This design was run with a modified .lib file in place of the original IHP SG13G2 PDK's. Gate delays, capacitances and power were changed (see the excerpt below), so these are not the results of the original IHP SG13G2. The PDK's .lef, .gds and wire RC files are unchanged.

### config.mk
export PLATFORM = ihp-sg13g2
export DESIGN_NAME = barrel_shifter
export DESIGN_NICKNAME = d
export VERILOG_FILES = /design/src/rtl/barrel_pkg.sv /design/src/rtl/barrel_rot_net.sv /design/src/rtl/barrel_shifter.sv
export SDC_FILE = /design/constraint.sdc
export NUM_CORES = 1
export LEC_CHECK = 0
export ABC_AREA = 1
export BUFFER_PORTS_ARGS = -buffer_cell sg13g2_buf_1
export CORE_AREA = 20 20 115 142
export CTS_CLUSTER_DIAMETER = 50
export DETAILED_ROUTE_END_ITERATION = 12
export DIE_AREA = 0 0 135 162
export GPL_TIMING_DRIVEN = 0
export LIB_FILES = /design/modified/sg13g2_stdcell_typ_1p20V_25C.lib
export PLACE_DENSITY = 0.69
export SLEW_MARGIN = 20
export SYNTH_ARGS = -nofsm -noshare
export SYNTH_HDL_FRONTEND = slang
export SYNTH_SLANG_ARGS = --single-unit
### constraint.sdc
create_clock -name clk -period 1.2 [get_ports clk]
set_input_delay 0.24 -clock clk [delete_from_list [all_inputs] [get_ports clk]]
set_output_delay 0.24 -clock clk [all_outputs]
set_load 0.03 [all_outputs]
### src/rtl/barrel_pkg.sv
// Shared types and reference rotate function for the barrel rotator.
package barrel_pkg;

  localparam int unsigned BS_WIDTH = 16;
  localparam int unsigned BS_SHW   = $clog2(BS_WIDTH);

  typedef logic [BS_WIDTH-1:0] word_t;

  // Reference rotate-right: result[i] = word[(i + amt) mod BS_WIDTH]
  function automatic word_t rotr(input word_t word, input int unsigned amt);
    word_t r;
    r = '0;
    for (int unsigned i = 0; i < BS_WIDTH; i++) begin
      r[BS_SHW'(i)] = word[BS_SHW'((i + amt) % BS_WIDTH)];
    end
    return r;
  endfunction

endpackage

### src/rtl/barrel_rot_net.sv
// Combinational log2(WIDTH)-stage rotate network; DIR 0 rotates right, 1 rotates left.
module barrel_rot_net #(
  parameter int unsigned WIDTH = 16,
  parameter bit          DIR   = 1'b0
) (
  input  logic [WIDTH-1:0]         in_word,
  input  logic [$clog2(WIDTH)-1:0] amt,
  output logic [WIDTH-1:0]         out_word_c
);

  localparam int unsigned SHW = $clog2(WIDTH);

  logic [WIDTH-1:0] stg [SHW+1];

  assign stg[0] = in_word;

  // Stage k rotates by 2^k when amt[k] is set
  for (genvar k = 0; k < SHW; k++) begin : g_stage
    localparam int unsigned STEP = 1 << k;
    logic [WIDTH-1:0] rot;

    if (DIR == 1'b0) begin : g_right
      assign rot = {stg[k][STEP-1:0], stg[k][WIDTH-1:STEP]};
    end else begin : g_left
      assign rot = {stg[k][WIDTH-STEP-1:0], stg[k][WIDTH-1:WIDTH-STEP]};
    end

    assign stg[k+1] = amt[k] ? rot : stg[k];
  end

  assign out_word_c = stg[SHW];

endmodule

### src/rtl/barrel_shifter.sv
// Registered dual-direction barrel rotator with one cycle of latency.
module barrel_shifter
  import barrel_pkg::*;
#(
  parameter int unsigned WIDTH = BS_WIDTH,
  parameter int unsigned SHW   = $clog2(WIDTH)
) (
  input  logic             clk,
  input  logic             rst,
  input  logic [WIDTH-1:0] in,
  input  logic [SHW-1:0]   rt,
  input  logic             in_vld,
  output logic [WIDTH-1:0] out_rh,
  output logic [WIDTH-1:0] out_lf,
  output logic             out_vld
);

  logic [WIDTH-1:0] rh_c;
  logic [WIDTH-1:0] lf_c;
  logic [WIDTH-1:0] out_rh_d, out_rh_q;
  logic [WIDTH-1:0] out_lf_d, out_lf_q;
  logic             out_vld_d, out_vld_q;

  barrel_rot_net #(.WIDTH(WIDTH), .DIR(1'b0)) u_net_rh (
    .in_word    (in),
    .amt        (rt),
    .out_word_c (rh_c)
  );

  barrel_rot_net #(.WIDTH(WIDTH), .DIR(1'b1)) u_net_lf (
    .in_word    (in),
    .amt        (rt),
    .out_word_c (lf_c)
  );

  // Results only update on a valid input; otherwise the last result is held
  always_comb begin
    out_rh_d  = out_rh_q;
    out_lf_d  = out_lf_q;
    out_vld_d = in_vld;
    if (in_vld) begin
      out_rh_d = rh_c;
      out_lf_d = lf_c;
    end
  end

  always_ff @(posedge clk or posedge rst) begin
    if (rst) begin
      out_rh_q  <= '0;
      out_lf_q  <= '0;
      out_vld_q <= 1'b0;
    end else begin
      out_rh_q  <= out_rh_d;
      out_lf_q  <= out_lf_d;
      out_vld_q <= out_vld_d;
    end
  end

  assign out_rh  = out_rh_q;
  assign out_lf  = out_lf_q;
  assign out_vld = out_vld_q;

endmodule

### ihp-sg13g2_excerpts/config.mk
# From ihp-sg13g2/config.mk (excerpt)
# The design's config.mk overrides what is set with ?=.
export DONT_USE_CELLS += \
sg13g2_lgcp_1 \
sg13g2_sighold \
sg13g2_slgcp_1 \
sg13g2_dfrbp_2
export IO_PLACER_V ?= Metal2
export IO_PLACER_H ?= Metal3
export CORE_MARGIN ?= 17.5
export PLACE_DENSITY ?= 0.65
export MIN_ROUTING_LAYER    ?= Metal2
export MAX_ROUTING_LAYER    ?= Metal5
### ihp-sg13g2_excerpts/tech.lef
# From ihp-sg13g2/lef/sg13g2_tech.lef (excerpt)
LAYER Metal2
  TYPE ROUTING ;
  DIRECTION VERTICAL ;
  PITCH 0.48 ;
  WIDTH 0.20 ;
END Metal2
LAYER Metal3
  TYPE ROUTING ;
  DIRECTION HORIZONTAL ;
  PITCH 0.42 ;
  WIDTH 0.20 ;
END Metal3
LAYER Metal4
  TYPE ROUTING ;
  DIRECTION VERTICAL ;
  PITCH 0.48 ;
  WIDTH 0.20 ;
END Metal4
LAYER Metal5
  TYPE ROUTING ;
  DIRECTION HORIZONTAL ;
  PITCH 0.42 ;
  WIDTH 0.20 ;
END Metal5
# From ihp-sg13g2/lef/sg13g2_stdcell.lef (excerpt)
SITE CoreSite
  CLASS CORE ;
  SIZE 0.48 BY 3.78 ;
END CoreSite
### ihp-sg13g2_excerpts/setRC.tcl
# From ihp-sg13g2/setRC.tcl (excerpt)
# kohm/um and pF/um, for estimates until the routed wires are extracted.
set_layer_rc -layer Metal2 -resistance 2.53519E-03 -capacitance 1.69121E-04
set_layer_rc -layer Metal3 -resistance 1.54329E-03 -capacitance 1.82832E-04
set_layer_rc -layer Metal4 -resistance 6.31424E-04 -capacitance 1.66454E-04
set_layer_rc -layer Metal5 -resistance 6.84051E-04 -capacitance 8.57431E-05
set_wire_rc -signal -resistance 2.07259E-03 -capacitance 1.73072E-04
set_wire_rc -clock -resistance 2.48603E-03 -capacitance 1.44812E-04
### ihp-sg13g2_excerpts/modified/cells.lib
/* Modified .lib (not the original IHP SG13G2 values) */
/* Excerpt of the modified library that the flow read. It holds, for a selection of cell families,
   the type with the most instances after synthesis of the first run. Some cells of the worst setup
   path after layout of the first run are included. Delay tables are given for some arcs of that
   path, cut to the rows and columns near its slews and loads. The other tables are samples, cut to
   their first index points. Other cells, attributes and tables are omitted. */
/* /design/modified/sg13g2_stdcell_typ_1p20V_25C.lib (modified) */
library (sg13g2_stdcell_typ_1p20V_25C) {
  delay_model : table_lookup;
  capacitive_load_unit (1,pf);
  leakage_power_unit : "1pW";
  time_unit : "1ns";
  voltage_unit : "1V";
  input_threshold_pct_fall : 50;
  input_threshold_pct_rise : 50;
  nom_voltage : 1.2;
  output_threshold_pct_fall : 50;
  output_threshold_pct_rise : 50;
  slew_lower_threshold_pct_fall : 20;
  slew_lower_threshold_pct_rise : 20;
  slew_upper_threshold_pct_fall : 80;
  slew_upper_threshold_pct_rise : 80;
  power_lut_template (POWER_7x7ds1) {
    variable_1 : input_transition_time;
    variable_2 : total_output_net_capacitance;
  }
  lu_table_template (TIMING_DELAY_7x7ds1) {
    variable_1 : input_net_transition;
    variable_2 : total_output_net_capacitance;
  }
  power_lut_template (passive_POWER_7x1ds1) {
    variable_1 : input_transition_time;
  }
  cell (sg13g2_a21oi_1) {
    area : 9.072;
    cell_leakage_power : 48.0803;
    pin (Y) {
      direction : "output";
      function : "!((A1*A2)+B1)";
      timing () {
        related_pin : "A2";
        timing_sense : negative_unate;
        timing_type : combinational;
        cell_fall (TIMING_DELAY_7x7ds1) {
          index_1 ("0.0186, 0.0966");
          index_2 ("0.001, 0.0234");
          values ( \
            "0.0271104, 0.0857107", \
            "0.0449656, 0.108861" \
          );
        }
      }
      internal_power () {
        related_pin : "B1";
        rise_power (POWER_7x7ds1) {
          index_1 ("0.0186, 0.0966, 0.174");
          index_2 ("0.001, 0.0234, 0.039");
          values ( \
            "0.00123468, 0.00148102, 0.0014583", \
            "0.00120195, 0.00134401, 0.00137045", \
            "0.00128673, 0.00130186, 0.00133462" \
          );
        }
      }
    }
    pin (A1) {
      direction : "input";
      capacitance : 0.0039181;
      rise_capacitance : 0.0038817;
      fall_capacitance : 0.0039545;
    }
    pin (A2) {
      direction : "input";
      capacitance : 0.00396434;
      rise_capacitance : 0.00402457;
      fall_capacitance : 0.00390411;
    }
    pin (B1) {
      direction : "input";
      capacitance : 0.00374178;
      rise_capacitance : 0.00383344;
      fall_capacitance : 0.00365013;
    }
  }
  cell (sg13g2_buf_1) {
    area : 7.2576;
    pin (X) {
      direction : "output";
      function : "A";
      timing () {
        related_pin : "A";
        timing_sense : positive_unate;
        timing_type : combinational;
        cell_rise (TIMING_DELAY_7x7ds1) {
          index_1 ("0.0186, 0.0966, 0.174");
          index_2 ("0.0648, 0.108, 0.18");
          values ( \
            "0.189272, 0.287795, 0.451999", \
            "0.217046, 0.31572, 0.479844", \
            "0.234749, 0.333291, 0.497664" \
          );
        }
      }
    }
    pin (A) {
      direction : "input";
      capacitance : 0.00323665;
      rise_capacitance : 0.0032786;
      fall_capacitance : 0.00319469;
    }
  }
  cell (sg13g2_buf_2) {
    area : 9.072;
    cell_leakage_power : 110.742;
    pin (X) {
      direction : "output";
      function : "A";
    }
    pin (A) {
      direction : "input";
      capacitance : 0.00374554;
      rise_capacitance : 0.00380809;
      fall_capacitance : 0.00368299;
    }
  }
  cell (sg13g2_dfrbpq_1) {
    area : 48.9888;
    cell_leakage_power : 239.943;
    pin (Q) {
      direction : "output";
      function : "IQ";
      timing () {
        related_pin : "CLK";
        timing_sense : non_unate;
        timing_type : rising_edge;
        cell_rise (TIMING_DELAY_7x7ds1) {
          index_1 ("0.0186, 0.0966, 0.174");
          index_2 ("0.001, 0.0234");
          values ( \
            "0.112545, 0.15952", \
            "0.139596, 0.186985", \
            "0.158077, 0.20538" \
          );
        }
      }
    }
    pin (CLK) {
      direction : "input";
      capacitance : 0.00282507;
      rise_capacitance : 0.00302874;
      fall_capacitance : 0.00258746;
      internal_power () {
        rise_power (passive_POWER_7x1ds1) {
          index_1 ("0.0186, 0.0966");
          values ( \
            "0.00607574, 0.00586328" \
          );
        }
      }
    }
    pin (D) {
      direction : "input";
      capacitance : 0.00144801;
      rise_capacitance : 0.00143772;
      fall_capacitance : 0.00145831;
    }
    pin (RESET_B) {
      direction : "input";
      capacitance : 0.00518839;
      rise_capacitance : 0.00519852;
      fall_capacitance : 0.00517995;
    }
    ff (IQ,IQN) {
      clear : "RESET_B'";
      clocked_on : "CLK";
      next_state : "D";
    }
  }
  cell (sg13g2_inv_1) {
    area : 5.4432;
    cell_leakage_power : 28.3514;
    pin (Y) {
      direction : "output";
      function : "!(A)";
    }
    pin (A) {
      direction : "input";
      capacitance : 0.00283878;
      rise_capacitance : 0.00289001;
      fall_capacitance : 0.00278755;
    }
  }
  cell (sg13g2_inv_16) {
    area : 34.4736;
    pin (Y) {
      direction : "output";
      function : "!(A)";
      timing () {
        related_pin : "A";
        timing_sense : negative_unate;
        timing_type : combinational;
        cell_rise (TIMING_DELAY_7x7ds1) {
          index_1 ("0.0186, 0.0966");
          index_2 ("0.001, 0.3744");
          values ( \
            "0.0152101, 0.0707187", \
            "0.0267054, 0.104449" \
          );
        }
      }
    }
    pin (A) {
      direction : "input";
      capacitance : 0.0431052;
      rise_capacitance : 0.0438714;
      fall_capacitance : 0.0423389;
    }
  }
  cell (sg13g2_nand2_1) {
    area : 7.2576;
    pin (Y) {
      direction : "output";
      function : "!(A*B)";
      timing () {
        related_pin : "A";
        timing_sense : negative_unate;
        timing_type : combinational;
        cell_fall (TIMING_DELAY_7x7ds1) {
          index_1 ("0.0186, 0.0966, 0.174");
          index_2 ("0.001, 0.0234");
          values ( \
            "0.0235165, 0.0968308", \
            "0.0412863, 0.129167", \
            "0.0513027, 0.156934" \
          );
        }
      }
    }
    pin (A) {
      direction : "input";
      capacitance : 0.00409802;
      rise_capacitance : 0.00415725;
      fall_capacitance : 0.00403879;
    }
    pin (B) {
      direction : "input";
      capacitance : 0.00422893;
      rise_capacitance : 0.00439636;
      fall_capacitance : 0.00406148;
    }
  }
  cell (sg13g2_nand2_2) {
    area : 10.8864;
    pin (Y) {
      direction : "output";
      function : "!(A*B)";
      timing () {
        related_pin : "A";
        timing_sense : negative_unate;
        timing_type : combinational;
        cell_fall (TIMING_DELAY_7x7ds1) {
          index_1 ("0.174, 0.3294");
          index_2 ("0.001, 0.0468, 0.078");
          values ( \
            "0.0471583, 0.160558, 0.216277", \
            "0.0595417, 0.204685, 0.269821" \
          );
        }
      }
    }
    pin (A) {
      direction : "input";
      capacitance : 0.0079401;
      rise_capacitance : 0.00807159;
      fall_capacitance : 0.00780862;
    }
    pin (B) {
      direction : "input";
      capacitance : 0.00811264;
      rise_capacitance : 0.00845228;
      fall_capacitance : 0.00777301;
    }
  }
  cell (sg13g2_nand3_1) {
    area : 9.072;
    cell_leakage_power : 40.9769;
    pin (Y) {
      direction : "output";
      function : "!(A*B*C)";
      internal_power () {
        related_pin : "C";
        rise_power (POWER_7x7ds1) {
          index_1 ("0.0186, 0.0966");
          index_2 ("0.001, 0.0234");
          values ( \
            "0.00202568, 0.00203595", \
            "0.00184282, 0.00194405" \
          );
        }
      }
    }
    pin (A) {
      direction : "input";
      capacitance : 0.00408927;
      rise_capacitance : 0.00414035;
      fall_capacitance : 0.0040382;
    }
    pin (B) {
      direction : "input";
      capacitance : 0.00427348;
      rise_capacitance : 0.00442317;
      fall_capacitance : 0.00412378;
    }
    pin (C) {
      direction : "input";
      capacitance : 0.00423042;
      rise_capacitance : 0.00440236;
      fall_capacitance : 0.00405849;
    }
  }
  cell (sg13g2_nor2_1) {
    area : 7.2576;
    cell_leakage_power : 53.9003;
    pin (Y) {
      direction : "output";
      function : "!(A+B)";
      timing () {
        related_pin : "B";
        timing_sense : negative_unate;
        timing_type : combinational;
        cell_rise (TIMING_DELAY_7x7ds1) {
          index_1 ("0.0186, 0.0966");
          index_2 ("0.001, 0.0234, 0.039");
          values ( \
            "0.0258739, 0.122555, 0.188323", \
            "0.0425724, 0.148327, 0.214168" \
          );
        }
      }
    }
    pin (A) {
      direction : "input";
      capacitance : 0.00419614;
      rise_capacitance : 0.00415681;
      fall_capacitance : 0.00423547;
    }
    pin (B) {
      direction : "input";
      capacitance : 0.0040283;
      rise_capacitance : 0.00413002;
      fall_capacitance : 0.00392657;
    }
  }
}
The following results are with the modified .lib, not the original.
-- The excerpt's cells in the synthesized netlist of the first run
- cells by type (cell type ; number ; area of all instances (um2)):
    a21oi_1 ; 121 ; 1097.7
    nand3_1 ; 64 ; 580.6
    nor2_1 ; 51 ; 370.1
    nand2_1 ; 44 ; 319.3
    dfrbpq_1 ; 33 ; 1616.6
    nand2_2 ; 20 ; 217.7
    buf_2 ; 10 ; 90.7
    buf_1 ; 9 ; 65.3
    inv_1 ; 4 ; 21.8
    inv_16 ; 1 ; 34.5
    types not in the excerpt (6) ; 32 ; 542.5
    all cells ; 389 ; 4956.9

-- Cell delays on the worst setup path of the routed design of the first run
With extracted wires. A load is pins plus wire; the timer also models wire resistance, so a delay can differ from the table's value at that load.
- path type: input-to-reg
- input arrival: 0.2400 ns
- arcs (cell type ; arc ; edge in and out ; wire delay to the input (ns) ; input slew (ns) ; fanout ; output load (pF) ; arc delay (ns)):
    buf_16 ; A -> X ; fall -> fall ; 0.0005 ; 0.0010 ; 8 ; 0.1010 ; 0.0588
    inv_16 ; A -> Y ; fall -> rise ; 0.0014 ; 0.0273 ; 7 ; 0.0602 ; 0.0252
    buf_16 ; A -> X ; rise -> rise ; 0.0013 ; 0.0200 ; 3 ; 0.0278 ; 0.0507
    buf_1 ; A -> X ; rise -> rise ; 0.0004 ; 0.0170 ; 8 ; 0.0799 ; 0.2223
    nand2_2 ; A -> Y ; rise -> fall ; 0.0012 ; 0.2690 ; 4 ; 0.0293 ; 0.1366
    nand3_1 ; A -> Y ; fall -> rise ; 0.0002 ; 0.1109 ; 2 ; 0.0123 ; 0.0745
    a21oi_1 ; A2 -> Y ; rise -> fall ; 0.0001 ; 0.0646 ; 1 ; 0.0064 ; 0.0526
    nor2_1 ; B -> Y ; fall -> rise ; 0.0001 ; 0.0373 ; 2 ; 0.0188 ; 0.1081
    nand2_1 ; A -> Y ; rise -> fall ; 0.0002 ; 0.1232 ; 1 ; 0.0054 ; 0.0632
    a21oi_1 ; A2 -> Y ; fall -> rise ; 0.0000 ; 0.0458 ; 1 ; 0.0041 ; 0.0515
- data arrival time: 1.0888 ns
- required time: 1.3091 ns
- slack: 0.2203 ns

The following results are with the modified .lib, not the original.
==> results of run 1 <==
worst max-delay path, delay by kind of cell:
family / cells / cell delay, ns
AO/OA/AOI/OAI: 2 / 0.10
buffers and inverters: 4 / 0.36
AND/OR/NAND/NOR: 4 / 0.38
sequential cells by signal (all words and copies together), names as in the netlist:
register / count
out_rh: 16
out_lf: 16
out_vld: 1
power breakdown:
group | switching (mW) | internal [mW] | total [mW]
sequential | 0.0476 | 0.888 | 0.936
clock | 0.301 | 0.200 | 0.502
combinational | 0.612 | 0.171 | 0.783
total | 0.961 | 1.26 | 2.22
cell families (layout without fill, tap and decap cells):
logic type,count (synthesis),after routing,synth area share [%]
flip-flops,33,33,32.6
AND/OR/NAND/NOR,192,192,32.9
AO/OA/AOI/OAI,128,128,24.2
buffers and inverters,36,136,10.3
through the flow:
step	std cells	power [mW]	hold WS (ns)	util [%]	area, um2
floorplan	389	1.48	0.256	-	4960
global placement	441	1.69	0.206	48.1	5330
CTS	489	2.24	0.105	51.8	5740
global route	489	2.37	0.0929	51.8	5740
finish	489	2.22	0.117	51.8	5740
detailed placement	473	1.73	0.207	50.2	5570
metal layers:
metal | global-route usage, % | wire, um
Metal3 | 12.0 | 5470
Metal4 | 0.576 | 1100
Metal2 | 20.4 | 6150
Metal5 | 0 | 5
worst max path at each step:
stage	startpoint	endpoint	slack, ns
5_1_grt	rt[0]	out_lf[7]$_DFFE_PP0P_	0.19
2_1_floorplan	rst	out_lf[0]$_DFFE_PP0P_	0.37
6_report	rt[0]	out_lf[7]$_DFFE_PP0P_	0.22
3_5_place_dp	rt[0]	out_lf[7]$_DFFE_PP0P_	0.05
4_1_cts	rt[0]	out_lf[7]$_DFFE_PP0P_	0.26
3_3_place_gp	rst	out_rh[9]$_DFFE_PP0P_	0.18
cells in the mapped netlist:
cell	n
nor2_1	51
buf_1	9
buf_4	4
inv_16	1
dfrbpq_1	33
inv_1	4
nand3_1	64
inv_4	1
buf_2	10
nand2_2	20
nand2_1	44
buf_8	4
nor2_2	13
buf_16	3
a21oi_2	7
a21oi_1	121
cell type report:
class                           count  area, um2
Clock inverter                      7       38.1
Timing Repair Buffer               84        610
Sequential cell                    33       1620
Clock buffer                        9        131
Buffer                             30        445
Fill cell                         700       5350
Multi-Input combinational cell    320       2830
Inverter                            6       67.1
==> results.md, run 1 <==
* Avg WL per Cell at ~26 um
* Tapcell count at 0
* Residual DRC count at 0
* Share of the synthesized area in the top cell type at around a third
* CP peak stage delay at roughly 0.22 ns
* FP Rows at 31
* Status: finished, final reports clean
* Routed vias/inst at 6.49
* Area Growth Syn to Fin at 15.7%
* YS warnings at 1
* GRT Total Usage at 7.99%
* Register area share after synthesis at 32.6%
* First-pass GRT wire length at 19300 um
* Leading cell types in the layout, fill and taps excluded: a21oi_1, buf_1, nand3_1, nor2_1, nand2_1
* WHS Endpoint: out_vld$_DFF_PP0_
* CTS H-tree depth at 3
* Syn_nets at slightly above 400
* Pins over their fanout limit at 0
* Clk sinks at 33
* Post-Syn Area at 0.00496 mm2
* Worst vdd ir at ~8000 uV
* DRT Pass-1 Iters at 4
* IO Count at 56
* PortBufs at 52
* Via Count at 3176
* Final setup TNS at 0 ns
* Largest net degree at the start of global routing at 9
* RD Place Congestion at about 0.54
* Slew @ Worst Pin at 0.269 ns
* Layout Nets at ~500
* Period minus WS final at between 0.9 and 1 ns
* Synth top area cells: dfrbpq_1, a21oi_1, nand3_1, nor2_1, nand2_1
* Bufs on Longest Clock Path at 2
* Critical-path top delay cell: buf_1
* Commonest non-fill, non-tap cell in the layout: a21oi_1
* F_max at 1020 MHz
* Slew Viols, Final at 0
* Final hold vios at 0
* CTS Hold Bufs at 0
* Grt total ovfl at 0
* Post-route ant nets at 0
* Area leader, netlist: dfrbpq_1
* Initial antenna violation count at 0
* Worst reg2reg path startpoint: out_rh[0]$_DFFE_PP0P_
* Avg Cell Area, Syn at 12.7 um2
* TritonCTS clock tree: built
* Setup CP Type: in -> reg
* Clk pin slew, worst setup/hold paths at about 0.030 ns
* Pwr per Cell Area at 387 mW/mm2
* FF-to-FF setup slack at 0.90 ns
* Post-synth cell types at 16
* Rel. slew slack at 89.3%
* Vias in the first global route at between 3k and 4k
* Unrepaired setup endpoints after global routing: false
* R2R depth at 2
* Worst slack, placed at roughly 0.055 ns
* Total CTS buffers at 9
* Crit path launch type: input port
* Fin worst setup slack at around 0.22 ns
* Hold_sp: in_vld
* MaxCap Viol Count at 0
* Worst clock skew at 0 ns
* DRT iter0 DRCs at around 220
* Critical path cell sequence: buf_16 -> inv_16 -> buf_16 -> buf_1 -> nand2_2 -> nand3_1 -> a21oi_1 -> nor2_1 -> nand2_1 -> a21oi_1
* Post-DP HPWL at ~11000 um
* CTS root buffer: buf_4
* Worst setup EP type: flop
* CP max FO at 8
* Post_cts resized at 0
* Drt total wl at 12700 um
* Core area at about 0.011 mm2
* Yosys reg bits at 33
* Gate Count Post-Synth at 389
* Post-CTS Setup Bufs at 0
* Die width at approximately 140 um
* Share of layout cells above drive strength 1 at 14.7%
* Initial Utilization at 44.7%
* Number of setup violations in the final report at 0
* Hold Path Depth at 1
* Clock Latency Late Sink at 0.19 ns
* Die height at 162 um
* CP arrival at 1.09 ns
* Leakage at 185 nW
* Hold WC Path Type: in -> reg
* Die ar. at about 0.022 mm2
* Fin crit share at 81.6%
* Antenna diode count at 0
* Worst Path Required at between 1 and 1.5 ns
* R2r endpoint: out_rh[0]$_DFFE_PP0P_
Note: power is estimated with default switching activity, not from simulation.
==> run 2, diff against run 1 <==
- PLACE_DENSITY: 0.69 -> 0.72
- clock period: 1.2 -> 0.9 ns (I/O delays scaled with it)
The following results are with the modified .lib, not the original.
==> run 2 against run 1 <==
Against the previous run: power up 33%; wire length decreased by 1.2%; flip-flop and latch count unchanged; largest power group unchanged.
==> results.md, run 2 (same netlist as run 1, synthesis figures left out) <==
* Hold WC Path Type: in -> reg (unchanged)
* R2r endpoint: out_rh[15]$_DFFE_PP0P_ (was out_rh[0]$_DFFE_PP0P_)
* Pins over their fanout limit at 0 (unchanged)
* Worst slack, placed at -0.176 ns (was 0.0549 ns)
* Clock share of power at 22.3% (was 22.6%)
* Post_cts resized at 0 (unchanged)
* GRT Total Usage at 7.99% (unchanged)
* CP arrival at 0.95 ns (was 1.09 ns)
* MaxCap Viol Count at 0 (unchanged)
* Fillers at 693 (was 700)
* Layout Nets at 507 (unchanged)
* Clk sinks at 33 (unchanged)
* Pwr per Cell Area at 514 mW/mm2 (was 387 mW/mm2)
* Die width at 135 um (unchanged)
* CTS root buffer: buf_4 (unchanged)
* Worst Path Required at 1.01 ns (was 1.31 ns)
* Switch Pwr at 1.27 mW (was 0.961 mW)
* Critical path cell sequence: buf_1 -> inv_1 -> buf_1 -> buf_1 -> a21oi_1 -> nor2_1 -> nand2_1 -> a21oi_1 (was buf_16 -> inv_16 -> buf_16 -> buf_1 -> nand2_2 -> nand3_1 -> a21oi_1 -> nor2_1 -> nand2_1 -> a21oi_1)
* Final setup TNS at 0 ns (unchanged)
* Post-CTS Setup Bufs at 0 (unchanged)
* Critical-path top delay cell: buf_1 (unchanged)
* Worst reg2reg path startpoint: out_rh[15]$_DFFE_PP0P_ (was out_rh[0]$_DFFE_PP0P_)
* Final Util at 51.8% (about the same)
* Clk pin slew, worst setup/hold paths at 0.03 ns (about the same)
* DRT iter0 DRCs at 196 (was 222)
* Leakage at 185 nW (about the same)
* Die ar. at 0.0219 mm2 (unchanged)
* Initial Utilization at 44.7% (unchanged)
* DRT Pass-1 Iters at 4 (unchanged)
* CTS H-tree depth at 3 (unchanged)
* Total CTS buffers at 9 (unchanged)
* TritonCTS clock tree: built (unchanged)
* Setup CP Type: in -> reg (unchanged)
* Fin crit share at 92.8%
* Avg WL per Cell at 25.7 um (was 26.0 um)
* Worst vdd ir at 7160 uV (was 7960 uV)
* Via Count at 3160 (was 3176)
* Commonest non-fill, non-tap cell in the layout: a21oi_1 (unchanged)
* Worst setup EP type: flop (unchanged)
* Fin worst setup slack at 0.0646 ns (was 0.220 ns)
* IO Count at 56 (unchanged)
* Vias in the first global route at 3131 (was 3026)
* Wl on Metal2 at 6170 um (was 6150 um)
* Die height at 162 um (unchanged)
* Area occupied by multi-input gates at 0.00283 mm2 (unchanged)
* Clock Latency Late Sink at 0.19 ns (about the same)
* Period minus WS final at 0.835 ns
* Post-DP HPWL at 10600 um (was 10700 um)
* Number of setup violations in the final report at 0 (unchanged)
* Reg power frac at 42.4% (was 42.1%)
* Post-route ant nets at 0 (unchanged)
* Routed vias/inst at 6.46 (was 6.49)
* Residual DRC count at 0 (unchanged)
* Bufs on Longest Clock Path at 2 (unchanged)
* Core area at 0.0111 mm2 (unchanged)
* Antenna diode count at 0 (unchanged)
* RD Place Congestion at 0.568 (was 0.541)
* Grt total ovfl at 0 (unchanged)
* PortBufs at 52 (unchanged)
* Comb power frac at 35.3% (about the same)
* Crit path launch type: input port (unchanged)
* Initial antenna violation count at 0 (unchanged)
* Int Power at 1.68 mW (was 1.26 mW)
* Tapcell count at 0 (unchanged)
* F_max at 1200 MHz
* Dpl cells at 473 (unchanged)
* First-pass GRT wire length at 19600 um (was 19300 um)
* Drt total wl at 12600 um (was 12700 um)
* Final hold vios at 0 (unchanged)
* Crit path from: rt[2] (was rt[0])
* Most common cell on crit path: buf_1
* Largest net degree at the start of global routing at 9 (unchanged)
* WL Metal3 at 5430 um (was 5470 um)
* FF-to-FF setup slack at 0.60 ns (was 0.90 ns)
* R2R depth at 2 (unchanged)
* Slew Viols, Final at 0 (unchanged)
* Metal4 Wirelength at 965 um (was 1100 um)
* Reg area at 0.00162 mm2 (unchanged)
* Status: finished, final reports clean (unchanged)
* Switching Share at 43.0% (was 43.3%)
* Share of layout cells above drive strength 1 at 15.1% (was 14.7%)
* Unrepaired setup endpoints after global routing: false (unchanged)
* Worst clock skew at 0 ns (unchanged)
* CTS Hold Bufs at 0 (unchanged)
* Leading cell types in the layout, fill and taps excluded: a21oi_1, buf_1, nand3_1, nor2_1, nand2_1 (unchanged)
* CP peak stage delay at 0.17 ns (was 0.22 ns)
* Final std cells w/o fill at 489 (unchanged)
* Slew @ Worst Pin at 0.191 ns (was 0.269 ns)
* CP endpoint: out_lf[3]$_DFFE_PP0P_ (was out_lf[7]$_DFFE_PP0P_)
* CP max FO at 8 (unchanged)
* Tot Pwr at 2.95 mW (was 2.22 mW)
* Area Growth Syn to Fin at 15.8% (was 15.7%)
* FP Rows at 31 (unchanged)
* Rel. slew slack at 92.4% (was 89.3%)
run 2: cell count changes in the layout (fill, tap and decap cells not counted):
cell   change
buf_2      +2
buf_1      -2
run 2: stage by stage:
stage	cell area (um2)	hold slack (ns)
floorplan	4960	0.203
global placement	5330	0.205
detailed placement	5570	0.207
CTS	5740	0.0520
global route	5740	0.0412
finish	5740	0.0616
run 2: how the worst min path moves through the flow:
stage	slack (ns)	cells after the start	start	endpoint
after floorplan	0.20	0	in_vld	out_vld$_DFF_PP0_
after global placement	0.21	2	out_rh[1]$_DFFE_PP0P_	out_rh[1]$_DFFE_PP0P_
after detailed placement	0.21	2	out_rh[0]$_DFFE_PP0P_	out_rh[0]$_DFFE_PP0P_
after CTS	0.05	1	in_vld	out_vld$_DFF_PP0_
after global routing	0.04	1	in_vld	out_vld$_DFF_PP0_
final	0.06	1	in_vld	out_vld$_DFF_PP0_
run 2: final cells by class:
class	instances	share of cell area, %
Clock inverter	7	0.664
Inverter	6	1.17
Sequential cell	33	28.2
Multi-Input combinational cell	320	49.3
Clock buffer	9	2.28
Timing Repair Buffer	84	10.7
Buffer	30	7.75
run 2: power by group through the flow:
stage | Combinational (mW) | Clock [mW] | Sequential, mW
after floorplan | 0.550 | 0 | 1.42
after global placement | 0.993 | 0 | 1.25
after detailed placement | 1.03 | 0 | 1.26
after CTS | 1.04 | 0.680 | 1.25
after global routing | 1.14 | 0.738 | 1.26
final | 1.04 | 0.658 | 1.25
run 2: critical path: cells and delay by family:
| family | cells | cell delay (ns) |
|---|---|---|
| compound gates | 2 | 0.09 |
| buf+inv | 4 | 0.51 |
| simple gates | 2 | 0.16 |
run 2: layer usage:
| metal | vias up | share of wire, % | GRT usage, % |
|---|---|---|---|
| Metal5 | - | 0.032 | 0 |
| Metal4 | 2 | 7.7 | 0.320 |
| Metal3 | 155 | 43 | 12.1 |
| Metal2 | 1438 | 49 | 20.4 |
| Metal1 | 1565 | - | - |
==> run 3, diff against run 2 <==
- CTS_BUF_LIST: unset -> sg13g2_buf_4 sg13g2_buf_8 sg13g2_buf_16
- GPL_TIMING_DRIVEN: 0 -> unset
- SLEW_MARGIN: 20 -> 15
The following results are with the modified .lib, not the original.
==> run 3 against run 2 <==
Against the previous run: power is essentially flat; non-clock buffer count is the same; fmax grew 14%; sequential share of layout area shrank 0.13 points; critical endpoint is now out_rh[15]$_DFFE_PP0P_.
==> results.md, run 3 (same netlist as run 1, synthesis figures left out) <==
* Post-CTS Setup Bufs at 0 (unchanged)
* MaxCap Viol Count at 0 (unchanged)
* Hold_sp: out_rh[14]$_DFFE_PP0P_ (was in_vld)
* WHS Endpoint: out_rh[14]$_DFFE_PP0P_ (was out_vld$_DFF_PP0_)
* RD Place Congestion at 0.554 (was 0.568)
* PortBufs at 55 (was 52)
* CTS root buffer: buf_4 (unchanged)
* Crit path from: rt[0] (was rt[2])
* FP Rows at 31 (unchanged)
* Residual DRC count at 0 (unchanged)
* IO Count at 56 (unchanged)
* Clk pin slew, worst setup/hold paths at 0.03 ns (about the same)
* R2r endpoint: out_lf[1]$_DFFE_PP0P_ (was out_rh[15]$_DFFE_PP0P_)
* Worst setup EP type: flop (unchanged)
* CTS H-tree depth at 3 (unchanged)
* Leakage at 185 nW (about the same)
* Slew @ Worst Pin at 0.191 ns (about the same)
* Period minus WS final at 0.730 ns (was 0.835 ns)
* Core area at 0.0111 mm2 (unchanged)
* Setup CP Type: in -> reg (unchanged)
* R2R depth at 2 (unchanged)
* Post-route ant nets at 0 (unchanged)
* Pins over their fanout limit at 0 (unchanged)
* GRT Total Usage at 7.47% (was 7.99%)
* Fin worst setup slack at 0.170 ns (was 0.0646 ns)
* Worst reg2reg path startpoint: out_lf[1]$_DFFE_PP0P_ (was out_rh[15]$_DFFE_PP0P_)
* TritonCTS clock tree: built (unchanged)
* Drt total wl at 11800 um (was 12600 um)
* Initial Utilization at 44.7% (unchanged)
* Slew Viols, Final at 0 (unchanged)
* First-pass GRT wire length at 18400 um (was 19600 um)
* Pwr per Cell Area at 511 mW/mm2 (was 514 mW/mm2)
* Clk sinks at 33 (unchanged)
* CP arrival at 0.84 ns (was 0.95 ns)
* Antenna diode count at 0 (unchanged)
* Leading cell types in the layout, fill and taps excluded: a21oi_1, buf_1, nand3_1, nor2_1, nand2_1 (unchanged)
* Die height at 162 um (unchanged)
* CP peak stage delay at 0.13 ns (was 0.17 ns)
* DRT iter0 DRCs at 177 (was 196)
* Critical-path top delay cell: nand3_1 (was buf_1)
* CP max FO at 7 (was 8)
* Share of layout cells above drive strength 1 at 15.5% (was 15.1%)
* Via Count at 3064 (was 3160)
* Area Growth Syn to Fin at 16.3% (was 15.8%)
* Commonest non-fill, non-tap cell in the layout: a21oi_1 (unchanged)
* Worst Path Required at 1.01 ns (about the same)
* Tapcell count at 0 (unchanged)
* Bufs on Longest Clock Path at 2 (unchanged)
* DRT Pass-1 Iters at 4 (unchanged)
* Number of setup violations in the final report at 0 (unchanged)
* Worst slack, placed at -0.0192 ns (was -0.176 ns)
* Largest net degree at the start of global routing at 9 (unchanged)
* Die ar. at 0.0219 mm2 (unchanged)
* Final hold vios at 0 (unchanged)
* Fin crit share at 81.1% (was 92.8%)
* F_max at 1370 MHz (was 1200 MHz)
* FF-to-FF setup slack at 0.59 ns (was 0.60 ns)
* Worst clock skew at 0 ns (unchanged)
* Routed vias/inst at 6.27 (was 6.46)
* Total CTS buffers at 9 (unchanged)
* CTS Hold Bufs at 0 (unchanged)
* Post-DP HPWL at 9890 um (was 10600 um)
* Layout Nets at 507 (unchanged)
* Design area at 0.00577 mm2 (was 0.00574 mm2)
* Crit path launch type: input port (unchanged)
* Hold_ws at 0.213 ns (was 0.0616 ns)
* Hold WC Path Type: reg -> reg (was in -> reg)
* Vias in the first global route at 2951 (was 3131)
* Unrepaired setup endpoints after global routing: false (unchanged)
* Grt total ovfl at 0 (unchanged)
* Area after DPL at 0.00560 mm2 (was 0.00557 mm2)
* Worst vdd ir at 3930 uV (was 7160 uV)
* Most common cell on crit path: a21oi_1 (was buf_1)
* Critical path cell sequence: buf_1 -> buf_8 -> inv_16 -> buf_2 -> nand2_2 -> nand3_1 -> a21oi_1 -> nor2_2 -> a21oi_1 -> a21oi_1 (was buf_1 -> inv_1 -> buf_1 -> buf_1 -> a21oi_1 -> nor2_1 -> nand2_1 -> a21oi_1)
* Rel. slew slack at 92.4% (about the same)
* Clock Latency Late Sink at 0.19 ns (about the same)
* Avg WL per Cell at 24.1 um (was 25.7 um)
* Post_cts resized at 0 (unchanged)
* Status: finished, final reports clean (unchanged)
* Die width at 135 um (unchanged)
* Initial antenna violation count at 0 (unchanged)
* Hold Path Depth at 2 (was 1)
## run 3: worst max-delay path by stage
stage                             end  slack [ns]  depth (start not counted)
3_3_place_gp    out_lf[7]$_DFFE_PP0P_      -0.005                         10
2_1_floorplan   out_lf[0]$_DFFE_PP0P_        0.13                          1
3_5_place_dp    out_lf[7]$_DFFE_PP0P_       -0.02                         10
5_1_grt         out_lf[7]$_DFFE_PP0P_        0.13                         10
4_1_cts        out_lf[14]$_DFFE_PP0P_        0.18                         10
6_report       out_rh[15]$_DFFE_PP0P_        0.17                         10
## run 3: final cells by class
type | count | area, um2
Multi-Input combinational cell | 320 | 2830
Clock buffer | 9 | 131
Fill cell | 697 | 5310
Timing Repair Buffer | 114 | 1090
Sequential cell | 33 | 1620
Clock inverter | 7 | 38.1
Inverter | 6 | 67.1
## run 3: per-layer routing
metal | wire length [um] | vias to the layer above | GRT usage (%)
Metal4 | 635 | 2 | 0
Metal2 | 6090 | 1364 | 19.6
Metal3 | 5060 | 127 | 11.2
Metal5 | 2 | - | 0
Metal1 | - | 1571 | -
## run 3: report_power, final
part | switching (mW) | internal [mW]
combinational | 0.804 | 0.234
clock | 0.392 | 0.267
sequential | 0.0664 | 1.18
total | 1.26 | 1.69
## run 3: worst max-delay path: cells and delay by family
| family | cells | cell delay [ns] |
|---|---|---|
| and+or+nand+nor | 3 | 0.22 |
| AOI/OAI and AO/OA | 3 | 0.19 |
| buffers and inverters | 4 | 0.25 |
## run 3: through the flow
stage	cells	total power [mW]	util, %	TNS, ns
global placement	472	2.28	50.5	-0.00503
global route	489	3.14	52.0	0
detailed placement	473	2.30	50.5	-0.0671
floorplan	389	1.97	-	0
CTS	489	2.98	52.0	0
finish	489	2.95	52.0	0
